File: src/rtl/bin_bcd_pkg.sv
// Shared types and constants for the sequential binary-to-BCD converter.
package bin_bcd_pkg;

    typedef enum logic [1:0] {IDLE, SHIFT, DONE} bcd_state_t;

    localparam int BCD_DIGIT_W = 4;

    // ceil(bin_w * log10(2)) using a fixed-point log10(2); exact for practical widths
    function automatic int bcd_digits_needed(int bin_w);
        return (bin_w * 30103) / 100000 + 1;
    endfunction

endpackage

File: src/rtl/bin_bcd_seq_add3.sv
// Double-dabble digit correction: add 3 to any BCD digit of 5 or more.
module bcd_add3_cell
    import bin_bcd_pkg::*;
(
    input  logic [BCD_DIGIT_W-1:0] d_in,
    output logic [BCD_DIGIT_W-1:0] d_out
);

    assign d_out = (d_in >= BCD_DIGIT_W'(5)) ? d_in + BCD_DIGIT_W'(3) : d_in;

endmodule

File: src/rtl/bin_bcd_seq.sv
// Sequential binary-to-BCD converter (shift-and-add-3, one bit per clock).
// Optional macro BI_BCD_SIGNED_EN: two's-complement input and an out_neg sign output.
module bin_bcd_seq
    import bin_bcd_pkg::*;
#(
    parameter int BIN_W  = 32,
    parameter int DIGITS = 10
) (
    input  logic                        clk,
    input  logic                        rst,
    input  logic                        in_valid,
    output logic                        in_ready,
    input  logic [BIN_W-1:0]            in_bin,
    output logic                        out_valid,
    input  logic                        out_ready,
    output logic [BCD_DIGIT_W*DIGITS-1:0] out_bcd,
    output logic                        out_ovf
`ifdef BI_BCD_SIGNED_EN
    ,
    output logic                        out_neg
`endif
);

    localparam int BCD_W       = BCD_DIGIT_W * DIGITS;
    localparam int CNT_W       = $clog2(BIN_W + 1);
    localparam int DIGITS_FULL = bcd_digits_needed(BIN_W);

    if (DIGITS < 1 || DIGITS_FULL < 1 || BIN_W < 4) begin : g_bad_param
        $error("bin_bcd_seq: needs BIN_W >= 4 and DIGITS >= 1");
    end

    bcd_state_t         state_q, state_d;
    logic [BIN_W-1:0]   bin_q, bin_d;
    logic [BCD_W-1:0]   bcd_q, bcd_d;
    logic [CNT_W-1:0]   cnt_q, cnt_d;
    logic               ovf_q, ovf_d;
    logic               in_ready_q, in_ready_d;
    logic               out_valid_q, out_valid_d;
    logic [BCD_W-1:0]   out_bcd_q, out_bcd_d;
    logic               out_ovf_q, out_ovf_d;
`ifdef BI_BCD_SIGNED_EN
    logic               neg_q, neg_d;
    logic               out_neg_q, out_neg_d;
`endif

    logic [BCD_W-1:0]   bcd_adj;
    logic [BCD_W-1:0]   bcd_shift;
    logic [BIN_W-1:0]   bin_load;

    for (genvar k = 0; k < DIGITS; k++) begin : g_add3
        bcd_add3_cell u_add3 (
            .d_in  (bcd_q[BCD_DIGIT_W*k +: BCD_DIGIT_W]),
            .d_out (bcd_adj[BCD_DIGIT_W*k +: BCD_DIGIT_W])
        );
    end

    assign bcd_shift = {bcd_adj[BCD_W-2:0], bin_q[BIN_W-1]};

`ifdef BI_BCD_SIGNED_EN
    // -2^(BIN_W-1) negates to itself, which is the correct unsigned magnitude
    assign bin_load = in_bin[BIN_W-1] ? -in_bin : in_bin;
`else
    assign bin_load = in_bin;
`endif

    always_comb begin
        state_d     = state_q;
        bin_d       = bin_q;
        bcd_d       = bcd_q;
        cnt_d       = cnt_q;
        ovf_d       = ovf_q;
        in_ready_d  = in_ready_q;
        out_valid_d = out_valid_q;
        out_bcd_d   = out_bcd_q;
        out_ovf_d   = out_ovf_q;
`ifdef BI_BCD_SIGNED_EN
        neg_d       = neg_q;
        out_neg_d   = out_neg_q;
`endif
        case (state_q)
            IDLE: begin
                if (in_valid) begin
                    bin_d      = bin_load;
                    bcd_d      = '0;
                    cnt_d      = '0;
                    ovf_d      = 1'b0;
                    out_ovf_d  = 1'b0;
                    in_ready_d = 1'b0;
                    state_d    = SHIFT;
`ifdef BI_BCD_SIGNED_EN
                    neg_d      = in_bin[BIN_W-1];
`endif
                end
            end
            SHIFT: begin
                bcd_d = bcd_shift;
                bin_d = {bin_q[BIN_W-2:0], 1'b0};
                ovf_d = ovf_q | bcd_adj[BCD_W-1];
                cnt_d = cnt_q + CNT_W'(1);
                if (cnt_q == CNT_W'(BIN_W - 1)) begin
                    state_d     = DONE;
                    out_valid_d = 1'b1;
                    out_bcd_d   = bcd_shift;
                    out_ovf_d   = ovf_q | bcd_adj[BCD_W-1];
`ifdef BI_BCD_SIGNED_EN
                    out_neg_d   = neg_q;
`endif
                end
            end
            DONE: begin
                if (out_ready) begin
                    state_d     = IDLE;
                    out_valid_d = 1'b0;
                    in_ready_d  = 1'b1;
                    out_bcd_d   = '0;
`ifdef BI_BCD_SIGNED_EN
                    out_neg_d   = 1'b0;
`endif
                end
            end
            default: begin
                state_d     = IDLE;
                in_ready_d  = 1'b1;
                out_valid_d = 1'b0;
                out_bcd_d   = '0;
            end
        endcase
    end

    always_ff @(posedge clk or posedge rst) begin
        if (rst) begin
            state_q     <= IDLE;
            bin_q       <= '0;
            bcd_q       <= '0;
            cnt_q       <= '0;
            ovf_q       <= 1'b0;
            in_ready_q  <= 1'b1;
            out_valid_q <= 1'b0;
            out_bcd_q   <= '0;
            out_ovf_q   <= 1'b0;
`ifdef BI_BCD_SIGNED_EN
            neg_q       <= 1'b0;
            out_neg_q   <= 1'b0;
`endif
        end else begin
            state_q     <= state_d;
            bin_q       <= bin_d;
            bcd_q       <= bcd_d;
            cnt_q       <= cnt_d;
            ovf_q       <= ovf_d;
            in_ready_q  <= in_ready_d;
            out_valid_q <= out_valid_d;
            out_bcd_q   <= out_bcd_d;
            out_ovf_q   <= out_ovf_d;
`ifdef BI_BCD_SIGNED_EN
            neg_q       <= neg_d;
            out_neg_q   <= out_neg_d;
`endif
        end
    end

    assign in_ready  = in_ready_q;
    assign out_valid = out_valid_q;
    assign out_bcd   = out_bcd_q;
    assign out_ovf   = out_ovf_q;
`ifdef BI_BCD_SIGNED_EN
    assign out_neg   = out_neg_q;
`endif

endmodule

File: config.mk
export PLATFORM = ihp-sg13g2
export DESIGN_NAME = bin_bcd_seq
export DESIGN_NICKNAME = d
export VERILOG_FILES = /design/src/rtl/bin_bcd_pkg.sv /design/src/rtl/bin_bcd_seq_add3.sv /design/src/rtl/bin_bcd_seq.sv
export SDC_FILE = /design/constraint.sdc
export NUM_CORES = 1
export LEC_CHECK = 0
export BUFFER_PORTS_ARGS = -buffer_cell sg13g2_buf_4
export CAP_MARGIN = 20
export CORE_ASPECT_RATIO = 1.4
export CORE_MARGIN = 20
export CORE_UTILIZATION = 55
export CTS_CLUSTER_SIZE = 8
export DETAILED_ROUTE_END_ITERATION = 16
export GPL_ROUTABILITY_DRIVEN = 0
export PLACE_DENSITY_LB_ADDON = 0.1
export SLEW_MARGIN = 30
export SYNTH_ARGS = -nofsm -noshare
export SYNTH_HDL_FRONTEND = slang
export SYNTH_HIERARCHICAL = 1
export SYNTH_SLANG_ARGS = --single-unit
File: constraint.sdc
create_clock -name clk -period 5.1 [get_ports clk]
set_clock_uncertainty 0.1 [all_clocks]
set_input_delay 1.02 -clock clk [delete_from_list [all_inputs] [get_ports clk]]
set_output_delay 1.02 -clock clk [all_outputs]
set_load 0.01 [all_outputs]
; Yosys cells after proc, flatten, opt, wreduce, memory -nomap -nowiden
; Cells that the tools add are included.
[word_totals]
word_cells = 78
out_inout_bits = 43
inputBits = 36
reg_bits = 124
[op_classes]
reduce_logical = 7
mux = 32
eq_ne = 6
order_cmp = 10
add_sub_neg = 11
bitwise = 3
[ops]
columns = operator, count
row1 = 2-to-1 mux 40 bit, 3
row2 = case mux 40 bit (3 select lines), 1
row3 = case mux 40 bit (2 select lines), 1
row4 = case mux 32 bit (2 select lines), 1
row5 = "adder 4 x 2 -> 4 bit, second input constant", 10
row6 = ">= comparator 4 x 3 -> 1 bit, second input constant", 10
row7 = 2-to-1 mux 4 bit, 10
row8 = 2-to-1 mux 32 bit, 1
row9 = case mux 6 bit (2 select lines), 1
row10 = AND reduction 3 bit, 4
row11 = "adder 6 x 1 -> 6 bit, second input constant", 1
row12 = "equality test 6 x 5 -> 1 bit, second input constant", 1
row13 = 2-to-1 mux 2 bit, 3
row14 = 2-to-1 mux 6 bit, 1
row15 = "inequality test 2 bit, second input constant", 3
row16 = case mux 1 bit (3 select lines), 2
row17 = case mux 2 bit (3 select lines), 1
row18 = 2-to-1 mux 1 bit, 5
row19 = case mux 1 bit (2 select lines), 2
row20 = "equality test 2 x 1 -> 1 bit, second input constant", 1
row21 = "equality test 2 bit, second input constant", 1
row22 = logical NOT 2 bit, 1
row23 = NOT 1 bit, 2
row24 = AND reduction 2 bit, 1
row25 = other kinds (2), 2

; Depth between registers and ports, before layout
; Gate-level depths: netlist of run 1.
[depth]
word_depth = 5
mapped_depth = 7
mapped_depth_nobuf = 4

; Cells and area by module
; The synthesis of run 1 kept the hierarchy.
[by_module_without_submodules]
columns = module, area_per_inst_um2, instances, seq_area_each_um2, cells_per_inst
row1 = bin_bcd_seq, 9745.3, 1, 6074.6, 501
row2 = bcd_add3_cell, 143.3, 10, 0.0, 13

; Worst setup path before layout of run 1
; OpenSTA, ideal clock, no wires.
[synth_path]
path_kind = input-to-reg
from = in in_valid
to = reg bin_q[31]
path_slack_ns = 3.390
t_arrival_ns = 1.488
cell_stages = 4
n_path_buf = 2
setup_time_ns = 0.122
cell_sequence = o21ai_1 > buf_2 > buf_4 > mux2_1
[synth_via]
elab_chain_len = 2
[synth_rtl]
columns = item, line_no
row1 = "start, declared", bin_bcd_seq.sv:11  ; input logic in_valid,
row2 = inequality test 2 bit (no source line), -
row3 = AND reduction 2 bit (no source line), -
row4 = "end signal, assigned", bin_bcd_seq.sv:147  ; bin_q <= bin_d;
row5 = "end, declared", bin_bcd_seq.sv:33  ; logic [BIN_W-1:0] bin_q, bin_d;
; No other way between the ends.
; A chain may end at the register's enable or synchronous reset.

; Final worst setup path of run 1
[layout_path]
from = in in_valid
to = reg bcd_q[16]
[layout_via]
elab_chain_len = 2
[layout_rtl]
columns = item, line_no
row1 = inequality test 2 bit (no source line), -
row2 = AND reduction 2 bit (no source line), -
row3 = "end signal, assigned", bin_bcd_seq.sv:134  ; bcd_q <= '0;
row4 = "end signal, assigned", bin_bcd_seq.sv:148  ; bcd_q <= bcd_d;
row5 = "end, declared", bin_bcd_seq.sv:34  ; logic [BCD_W-1:0] bcd_q, bcd_d;
; No other way between the ends.

==> flow_metrics.py, run 1 <==
metrics = {
    "outcome": {
        "status": "complete, but fails checks",
        "violations": "fanout limit",
    },
    "timing": {
        "rsz0062_at_grt": "false",
        "finalCritPeriodShare_pct": 41.24,
        "final_hold_viol_count": 0,
        "tightestPinTransition_ns": 0.2939,
        "worst_slack_ns": 2.997,
        "setup_viol": 0,
        "drv_slew": 0,
        "slew_headroom_pct": 88.28,
        "max_freq_mhz": 475.4,
        "tns_ns": 0,
        "fin_crit_ns": 2.103,
        "drv_fanout": 1,
        "whs_ns": 0.1807,
    },
    "finish": {
        "regArea_um2": 6075,
        "fin_cells": 793,
        "fin_area_um2": 13790,
        "antenna_cells": 0,
        "nets": 827,
        "area_growth_pct": 23.34,
        "utilization_pct": 70.70,
        "n_fill_cell": 863,
        "drive_above_1_share_pct": 19.17,
        "multi_input_area_um2": 4251,
    },
    "synth": {
        "syn-instance-count": 631,
        "synthXorXnorAreaFrac_pct": 1.299,
        "synth_compound_area_share_pct": 18.03,
        "ys_types": 28,
        "netlist_area_um2": 11180,
        "synth.area.mux_share_pct": 4.074,
        "ys_seq_area_share_pct": 54.34,
        "yosys_warnings": 13,
        "synthSimpleGateAreaFrac_pct": 14.61,
        "synth_comb_area_leader": "compound AO/OA/AOI/OAI gates",
        "syn_avg_cell_area_um2": 17.72,
        "ys_ff_latch": 124,
        "synthesis.nets": 667,
    },
    "floorplanning": {
        "start_util_pct": 57.32,
        "rows": 43,
        "tap_cells": 0,
        "io_pins": 79,
        "core-area_um2": 19500,
        "die_area_um2": 33500,
        "die_h_um": 208.7,
        "die_w_um": 160.5,
    },
    "route": {
        "wl_metal2_um": 10860,
        "drc": 0,
        "antenna_left": 0,
        "drt_pass1_iterations": 4,
        "routedWlPerCell_um": 24.28,
        "route.metal3.wl_um": 8144,
        "first_iter_violations": 215,
        "metal4_length_um": 252,
        "vias": 4806,
        "via_per_inst": 6.061,
        "drt_wl_total_um": 19260,
    },
    "clock_tree": {
        "htreeDepth": 5,
        "cts_hold_buf": 0,
        "cts_root_buf": "buf_8",
        "cts_setup_buffers": 0,
        "clock_path_buffers": 3,
        "clock_latency_ns": 0.36,
        "cts_tree": "done",
        "cts.repair.resized": 0,
        "clkTransAtPathRegs_ns": 0.02,
        "cts_buffers": 49,
        "clock-sinks": 124,
    },
    "global_route": {
        "antenna_found_initial": 0,
        "overflow": 0,
        "groute.usage.overall_pct": 8.102,
        "grt_max_degree": 17,
        "grt_pass1_wl_um": 31840,
        "grt_pass1_vias": 5024,
    },
    "setup_path": {
        "endpoint_kind": "flip-flop",
        "critPathArrivalTime_ns": 2.24,
        "cp.required_ns": 5.24,
        "crit_type": "in -> reg",
        "critPathMaxFanout": 8,
        "cp-start-kind": "primary input",
    },
    "worst_hold_path": {
        "worstHoldPathType": "reg -> reg",
    },
    "power": {
        "vdd_drop_max_mv": 3.805,
        "p_per_area_nw_per_um2": 325.0,
        "total_power_mw": 4.482,
        "p_leak_nw": 477.4,
    },
    "place": {
        "place_area_um2": 12260,
        "io_buffer_count": 78,
        "place_inst": 740,
        "dp_hpwl_um": 14370,
        "dp_slack_ns": 2.649,
    },
    "run": {
        "maxCapViolCount": 0,
    },
}
## worst max-delay path: stages
cell	delay (ns)
buf_4	0.06
o21ai_1	0.24
buf_1	0.19
buf_1	0.16
buf_1	0.20
buf_1	0.21
a22oi_1	0.10
inv_1	0.05
## area by class of cell
cell class / instances / share of cell area [%]
clock buffers: 49 / 10.91
repair buffers: 144 / 11.68
inverters: 60 / 2.368
clock inverters: 4 / 0.1579
flip-flops and latches: 124 / 44.05
multi-input cells: 412 / 30.83
## worst paths after layout
kind                       slack [ns]         to        from  cells past startpoint
setup / recovery                 3.00  bcd_q[16]    in_valid                      8
hold reg to reg                  0.18   bin_q[7]    bin_q[7]                      2
setup reg to reg                 3.29  bcd_q[16]  state_q[0]                      8
max in group asynchronous        3.05   bcd_q[6]         rst                      7
min in group asynchronous        0.83  bcd_q[33]         rst                      2
hold / removal                   0.18   bin_q[7]    bin_q[7]                      2
## sequential cells by signal (all words and copies together) (netlist names)
signal / cells
bcd_q: 40
bin_q: 32
cnt_q: 6
out_valid: 1
out_bcd: 40
in_ready: 1
out_ovf: 1
state_q: 2
ovf_q: 1
## layer usage
layer | track usage (%) | up-vias | part of all wire (%)
Metal1 | - | 2551 | -
Metal3 | 11.99 | 69 | 42
Metal4 | 0 | 0 | 1.3
Metal2 | 21.68 | 2186 | 56
Metal5 | 0 | - | 0
## cells in the final DEF (no fill, tap or decap), types with 3 or more instances in the layout
master and n:
a21o_1 50, a21oi_1 34, a22oi_1 53, and2_1 72
buf_1 66, buf_16 16, buf_4 78, buf_8 33
dfrbpq_1 124, inv_1 64, mux2_1 13, mux2_2 11
nand2_1 36, nand2b_1 13, nand3_1 3, nor2_1 25
nor2b_1 21, o21ai_1 50, or2_2 11, xnor2_1 10
## cell usage after synthesis (all sizes together)
library cell	n	area, µm²
a21o	50	635.0
a21oi	35	323.0
a221oi	2	29.03
a22oi	53	575.0
and2	72	653.2
buf	35	528.0
dfrbpq	124	6075
inv	60	326.6
mux2	24	455.4
nand2	36	261.3
nand2b	13	117.9
nand3	3	27.22
nand3b	2	25.40
nand4	1	10.89
nor2	26	192.3
nor2b	21	190.5
nor3	3	34.47
o21ai	50	453.6
or2	11	119.8
xnor2	10	145.2
## where the power goes
| part | internal [mW] | total, mW | switching, mW |
|---|---|---|---|
| combinational | 0.597 | 1.08 | 0.485 |
| sequential | 1.88 | 2.11 | 0.232 |
| clock | 0.929 | 1.29 | 0.355 |
| total | 3.41 | 4.48 | 1.07 |
## cell families (layout without fill, tap and decap cells)
kind of cell	count (synthesis)	in the layout
buffers and inverters	95	257
muxes	24	24
DFF	124	124
and+or+nand+nor	188	188
xor gates and xnor gates	10	10
AOI/OAI and AO/OA	190	190
Note: power is estimated with default switching activity, not from simulation.
==> run 2, diff against run 1 <==
Clock period 5.1 ns to 2 ns, I/O delays scaled along.
==> run 2 against run 1 <==
Against the previous run: the flow still finishes with violations (fanout limit); die area is the same; register-to-register slack got worse by 2.8 ns; clock power grew to 2.6 times the previous value; via count is 2.5% higher; non-clock buffer count rose by 16; final cell count is 2.0% higher; sequential power rose to 2.6 times the previous value; global-route usage is 0.23 points higher; total power increased to 2.6 times the previous value; design area rose by 1.4%; flip-flop and latch count unchanged; worst hold slack worse by 0.030 ns; critical path type is now reg -> reg.
==> flow_metrics.py, run 2 (synthesis results as in run 1) <==
metrics = {
    "route": {
        "metal4_length_um": 453,
        "vias": 4925,
        "wl_metal2_um": 11370,
        "antenna_left": 0,
        "drc": 0,
        "routedWlPerCell_um": 24.73,
        "drt_wl_total_um": 20010,
        "route.metal3.wl_um": 8188,
        "via_per_inst": 6.088,
        "first_iter_violations": 349,
        "drt_pass1_iterations": 4,
    },
    "finish": {
        "antenna_cells": 0,
        "nets": 843,
        "drive_above_1_share_pct": 20.15,
        "area_growth_pct": 25.07,
        "layout_commonest_cell": "dfrbpq_1",
        "layout_common_cells": "dfrbpq_1 (124), buf_4 (78), and2_1 (72), buf_1 (72), inv_1 (63)",
    },
    "floorplanning": {
        "start_util_pct": 57.32,
        "rows": 43,
        "die_area_um2": 33500,
        "die_w_um": 160.5,
        "core-area_um2": 19500,
        "io_pins": 79,
        "tap_cells": 0,
        "die_h_um": 208.7,
    },
    "global_route": {
        "overflow": 0,
        "grt_pass1_wl_um": 32460,
        "groute.usage.overall_pct": 8.333,
        "antenna_found_initial": 0,
        "grt_pass1_vias": 5056,
        "grt_max_degree": 17,
    },
    "setup_path": {
        "crit_type": "reg -> reg",
        "r2r_cells": 9,
        "reg2reg_setup_slack_ns": 0.45,
        "reg2reg_from": "state_q[1]",
        "critPathArrivalTime_ns": 1.68,
        "endpoint_kind": "flip-flop",
        "cp-start-kind": "flip-flop",
        "rr_endpoint": "bin_q[11]",
        "cp.required_ns": 2.13,
        "critPathMaxFanout": 8,
    },
    "timing": {
        "finalCritPeriodShare_pct": 77.54,
        "tightestPinTransition_ns": 0.4835,
        "worst_slack_ns": 0.4492,
        "rsz0062_at_grt": "false",
        "final_hold_viol_count": 0,
        "drv_fanout": 1,
        "slew_headroom_pct": 80.72,
        "whs_ns": 0.1510,
        "max_freq_mhz": 644.8,
        "drv_slew": 0,
        "fin_crit_ns": 1.551,
        "tns_ns": 0,
        "setup_viol": 0,
    },
    "place": {
        "dp_hpwl_um": 14940,
        "io_buffer_count": 78,
        "dp_slack_ns": 0.3223,
    },
    "clock_tree": {
        "clkTransAtPathRegs_ns": 0.02,
        "cts_tree": "done",
        "cts_hold_buf": 0,
        "clock_path_buffers": 3,
        "cts_root_buf": "buf_8",
        "cts_buffers": 49,
        "cts.repair.resized": 0,
        "htreeDepth": 5,
        "cts_setup_buffers": 0,
        "clock_latency_ns": 0.36,
        "clock-sinks": 124,
    },
    "outcome": {
        "status": "complete, but fails checks",
        "violations": "fanout limit",
    },
    "worst_hold_path": {
        "worstHoldPathType": "in -> reg",
        "min_to": "bin_q[4]",
        "min-delay-start": "in_bin[4]",
        "holdPathStages": 3,
    },
    "run": {
        "maxCapViolCount": 0,
    },
    "power": {
        "p_per_area_nw_per_um2": 822.3,
        "p_leak_nw": 469.0,
        "vdd_drop_max_mv": 31.57,
        "total_power_mw": 11.50,
    },
}
==> run 2: where the power goes <==
group / total, mW / internal (mW) / switching (mW)
clock: 3.29 / 2.37 / 0.921
sequential: 5.39 / 4.80 / 0.589
combinational: 2.82 / 1.57 / 1.25
total: 11.5 / 8.74 / 2.76
==> run 2: area by class of cell <==
class	instances	area, µm²
flip-flops and latches	124	6075
fillers	843	5521
multi-input cells	412	4251
repair buffers	160	1804
clock buffers	49	1504
inverters	60	328.4
clock inverters	4	21.77
==> run 2: critical path: stages, from the launching register on <==
cell	delay, ns
dfrbpq_1	0.23
buf_1	0.17
inv_1	0.11
o21ai_1	0.22
buf_8	0.20
buf_8	0.08
buf_1	0.13
buf_1	0.10
nand2_1	0.05
o21ai_1	0.04
==> run 2: worst max path at each step <==
stage / startpoint / to / slack [ns]
floorplan: rst / bcd_q[0] / 0.20
global placement: in_valid / bcd_q[4] / 0.44
detailed placement: in_valid / bin_q[11] / 0.32
CTS: cnt_q[0] / out_bcd[18] / 0.43
global route: state_q[1] / bin_q[11] / 0.30
finish: state_q[1] / bin_q[11] / 0.45
==> run 2: per-layer routing <==
layer,global-route usage (%),vias up,part of all wire (%)
Metal1,-,2592,-
Metal3,11.62,98,41
Metal2,23.11,2235,57
Metal5,0,-,0
Metal4,0.1520,0,2.3
==> run 2: through the flow <==
stage,cells,cell area (µm²),util (%)
2_1_floorplan,631,11180,-
3_3_place_gp,755,12450,63.83
3_5_place_dp,756,12460,63.87
4_1_cts,809,13980,71.69
5_1_grt,809,13980,71.69
6_report,809,13980,71.69
==> run 3, diff against run 2 <==
Settings changed: ABC_AREA set to 1.
Clock period 2 ns to 1.45 ns, I/O delays scaled along.
==> run 3 against run 2 <==
Against the previous run: the run still ends with fanout limit unresolved; synthesized cell count increased by 17%; routed wire length decreased by 1.3%; non-clock buffer count decreased by 8; fmax increased by 17%; final cell count increased by 12%; first-iteration DRC count decreased by 38%; utilization decreased by 1.1 points; register-to-register slack got worse by 0.33 ns; sequential power increased by 42%; largest power group unchanged; highest routed layer unchanged.
==> flow_metrics.py, run 3 <==
metrics = {
    "timing": {
        "whs_ns": 0.05196,
        "rsz0062_at_grt": "true",
        "tightestPinTransition_ns": 0.3873,
        "tns_ns": 0,
        "setup_viol": 0,
        "drv_slew": 0,
        "slew_headroom_pct": 84.55,
        "fin_crit_ns": 1.328,
        "max_freq_mhz": 753.0,
        "finalCritPeriodShare_pct": 91.59,
        "final_hold_viol_count": 0,
        "drv_fanout": 1,
    },
    "global_route": {
        "grt_pass1_wl_um": 32260,
        "overflow": 0,
        "antenna_found_initial": 0,
        "grt_pass1_vias": 5249,
        "grt_max_degree": 17,
        "groute.usage.overall_pct": 8.112,
    },
    "route": {
        "drt_pass1_iterations": 4,
        "vias": 5065,
        "antenna_left": 0,
        "drc": 0,
        "drt_wl_total_um": 19740,
        "routedWlPerCell_um": 21.69,
        "via_per_inst": 5.566,
        "first_iter_violations": 215,
    },
    "clock_tree": {
        "htreeDepth": 5,
        "clock_latency_ns": 0.36,
        "cts_root_buf": "buf_8",
        "cts_buffers": 49,
        "clock_path_buffers": 3,
        "clkTransAtPathRegs_ns": 0.02,
        "clock-sinks": 124,
        "cts_tree": "done",
    },
    "synth": {
        "syn_avg_cell_area_um2": 15.46,
        "yosysMostFrequentCell": "nand2_1",
        "ys_seq_area_share_pct": 53.17,
        "synth_commonest_cells": "nand2_1 (174), dfrbpq_1 (124), inv_1 (77), o21ai_1 (77), nand3_1 (47)",
        "synth_ff_type": "dfrbpq_1",
        "yosys_warnings": 13,
        "synthesis.nets": 775,
        "synth.top_cell.area_share_pct": 53.17,
        "ys_ff_latch": 124,
        "synth_area_leaders": "dfrbpq_1 (53%), nand2_1 (11%), o21ai_1 (6.1%), nand3_1 (3.7%), inv_1 (3.7%)",
        "netlist_area_um2": 11430,
        "synth_top_area_cell": "dfrbpq_1",
        "ys_types": 22,
        "syn-instance-count": 739,
    },
    "finish": {
        "antenna_cells": 0,
        "area_growth_pct": 24.84,
        "n_fill_cell": 927,
        "drive_above_1_share_pct": 24.95,
        "nets": 944,
        "layout_common_cells": "nand2_1 (174), dfrbpq_1 (124), inv_1 (80), buf_4 (78), o21ai_1 (77)",
        "regArea_um2": 6075,
        "layout_commonest_cell": "nand2_1",
        "fin_cells": 910,
        "multi_input_area_um2": 4284,
    },
    "setup_path": {
        "worst_path_max_delay_cell": "nor3_1",
        "endpoint_kind": "flip-flop",
        "critPathMaxFanout": 8,
        "cp_cell_sequence": "nand3_1, nor3_1, buf_1, nand3_1, nand2_1",
        "reg2reg_setup_slack_ns": 0.12,
        "cp-start-kind": "flip-flop",
        "cp.required_ns": 1.59,
        "path_common_cell": "nand3_1",
        "crit_type": "reg -> reg",
        "max_stage_delay_ns": 0.34,
        "worst-path-buf-inv": 1,
        "critPathArrivalTime_ns": 1.47,
        "crit_family": "simple AND/OR/NAND/NOR gates",
    },
    "power": {
        "p_per_area_nw_per_um2": 1224,
        "total_power_mw": 17.46,
        "p_leak_nw": 489.6,
        "vdd_drop_max_mv": 34.18,
    },
    "place": {
        "place_inst": 856,
        "dp_hpwl_um": 14750,
        "io_buffer_count": 78,
    },
    "floorplanning": {
        "tap_cells": 0,
        "core-area_um2": 20200,
        "rows": 44,
        "die_h_um": 210.5,
        "die_w_um": 161.8,
        "io_pins": 79,
        "die_area_um2": 34070,
        "start_util_pct": 56.57,
    },
    "run": {
        "maxCapViolCount": 0,
    },
    "worst_hold_path": {
        "worstHoldPathType": "in -> reg",
    },
    "outcome": {
        "violations": "fanout limit",
        "status": "complete, but fails checks",
    },
}
-- run 3: changes by cell type after synthesis, moves of 17 or more --
cell and delta:
nand2b_2 +20, a21o_1 -50, nand2_2 +32, inv_1 +17, nand3_1 +44, nand2b_1 +21
o21ai_1 +27, and2_1 -72, nand2_1 +138, a22oi_1 -53
-- run 3: cell families after synthesis --
| group | Yosys count | share of synthesized area [%] |
|---|---|---|
| xor gates and xnor gates | 20 | 2.541 |
| AOI/OAI and AO/OA | 108 | 8.576 |
| and+or+nand+nor | 352 | 26.38 |
| DFF | 124 | 53.17 |
| buffers and inverters | 135 | 9.338 |
-- run 3: stage by stage --
| stage | util [%] | instance area, µm² | setup slack [ns] |
|---|---|---|---|
| 2_1_floorplan | - | 11430 | 0.3143 |
| 3_3_place_gp | 62.93 | 12710 | 0.1326 |
| 3_5_place_dp | 62.93 | 12710 | 0.1087 |
| 4_1_cts | 70.56 | 14250 | 0.09116 |
| 5_1_grt | 70.62 | 14260 | -0.003060 |
| 6_report | 70.62 | 14260 | 0.1220 |
-- run 3: layout make-up --
type	count	area share (%)
repair buffers	152	12.22
inverters	101	4.452
flip-flops and latches	124	42.59
clock buffers	49	10.55
clock inverters	4	0.1527
multi-input cells	480	30.03
-- run 3: repair_timing --
action,in CTS,in global routing
hold buffers,1,0
endpoints found under the setup margin,0,31
setup buffers,0,0
endpoints found under the hold margin,1,0
resized for setup,0,6
-- run 3: tightest hold or removal path: cells and delay by family --
kind            cells  cell delay (ns)
compound gates      2             0.14
buf+inv             1             0.06
-- run 3: worst paths after layout --
kind | start | to | cells after the start
worst max-delay path | cnt_q[2] | out_bcd[14] | 5
worst min-delay path | in_bin[9] | bin_q[9] | 3
worst max register to register | cnt_q[2] | out_bcd[14] | 5
worst min register to register | out_bcd[30] | out_bcd[30] | 2
max in group asynchronous | rst | bcd_q[14] | 4
min in group asynchronous | rst | bin_q[20] | 2
-- run 3: report_power, final --
part	internal, mW	switching [mW]	total (mW)
registers	6.96	0.671	7.63
logic	2.51	2.79	5.30
clock network	3.27	1.27	4.54
total	12.7	4.72	17.5
-- run 3: routing by layer --
layer | wire [µm] | up-vias | global-route usage, %
Metal4 | 509 | 0 | 0.2510
Metal3 | 7838 | 91 | 11.71
Metal2 | 11390 | 2234 | 21.64
Metal5 | 0 | - | 0
Metal1 | - | 2740 | -
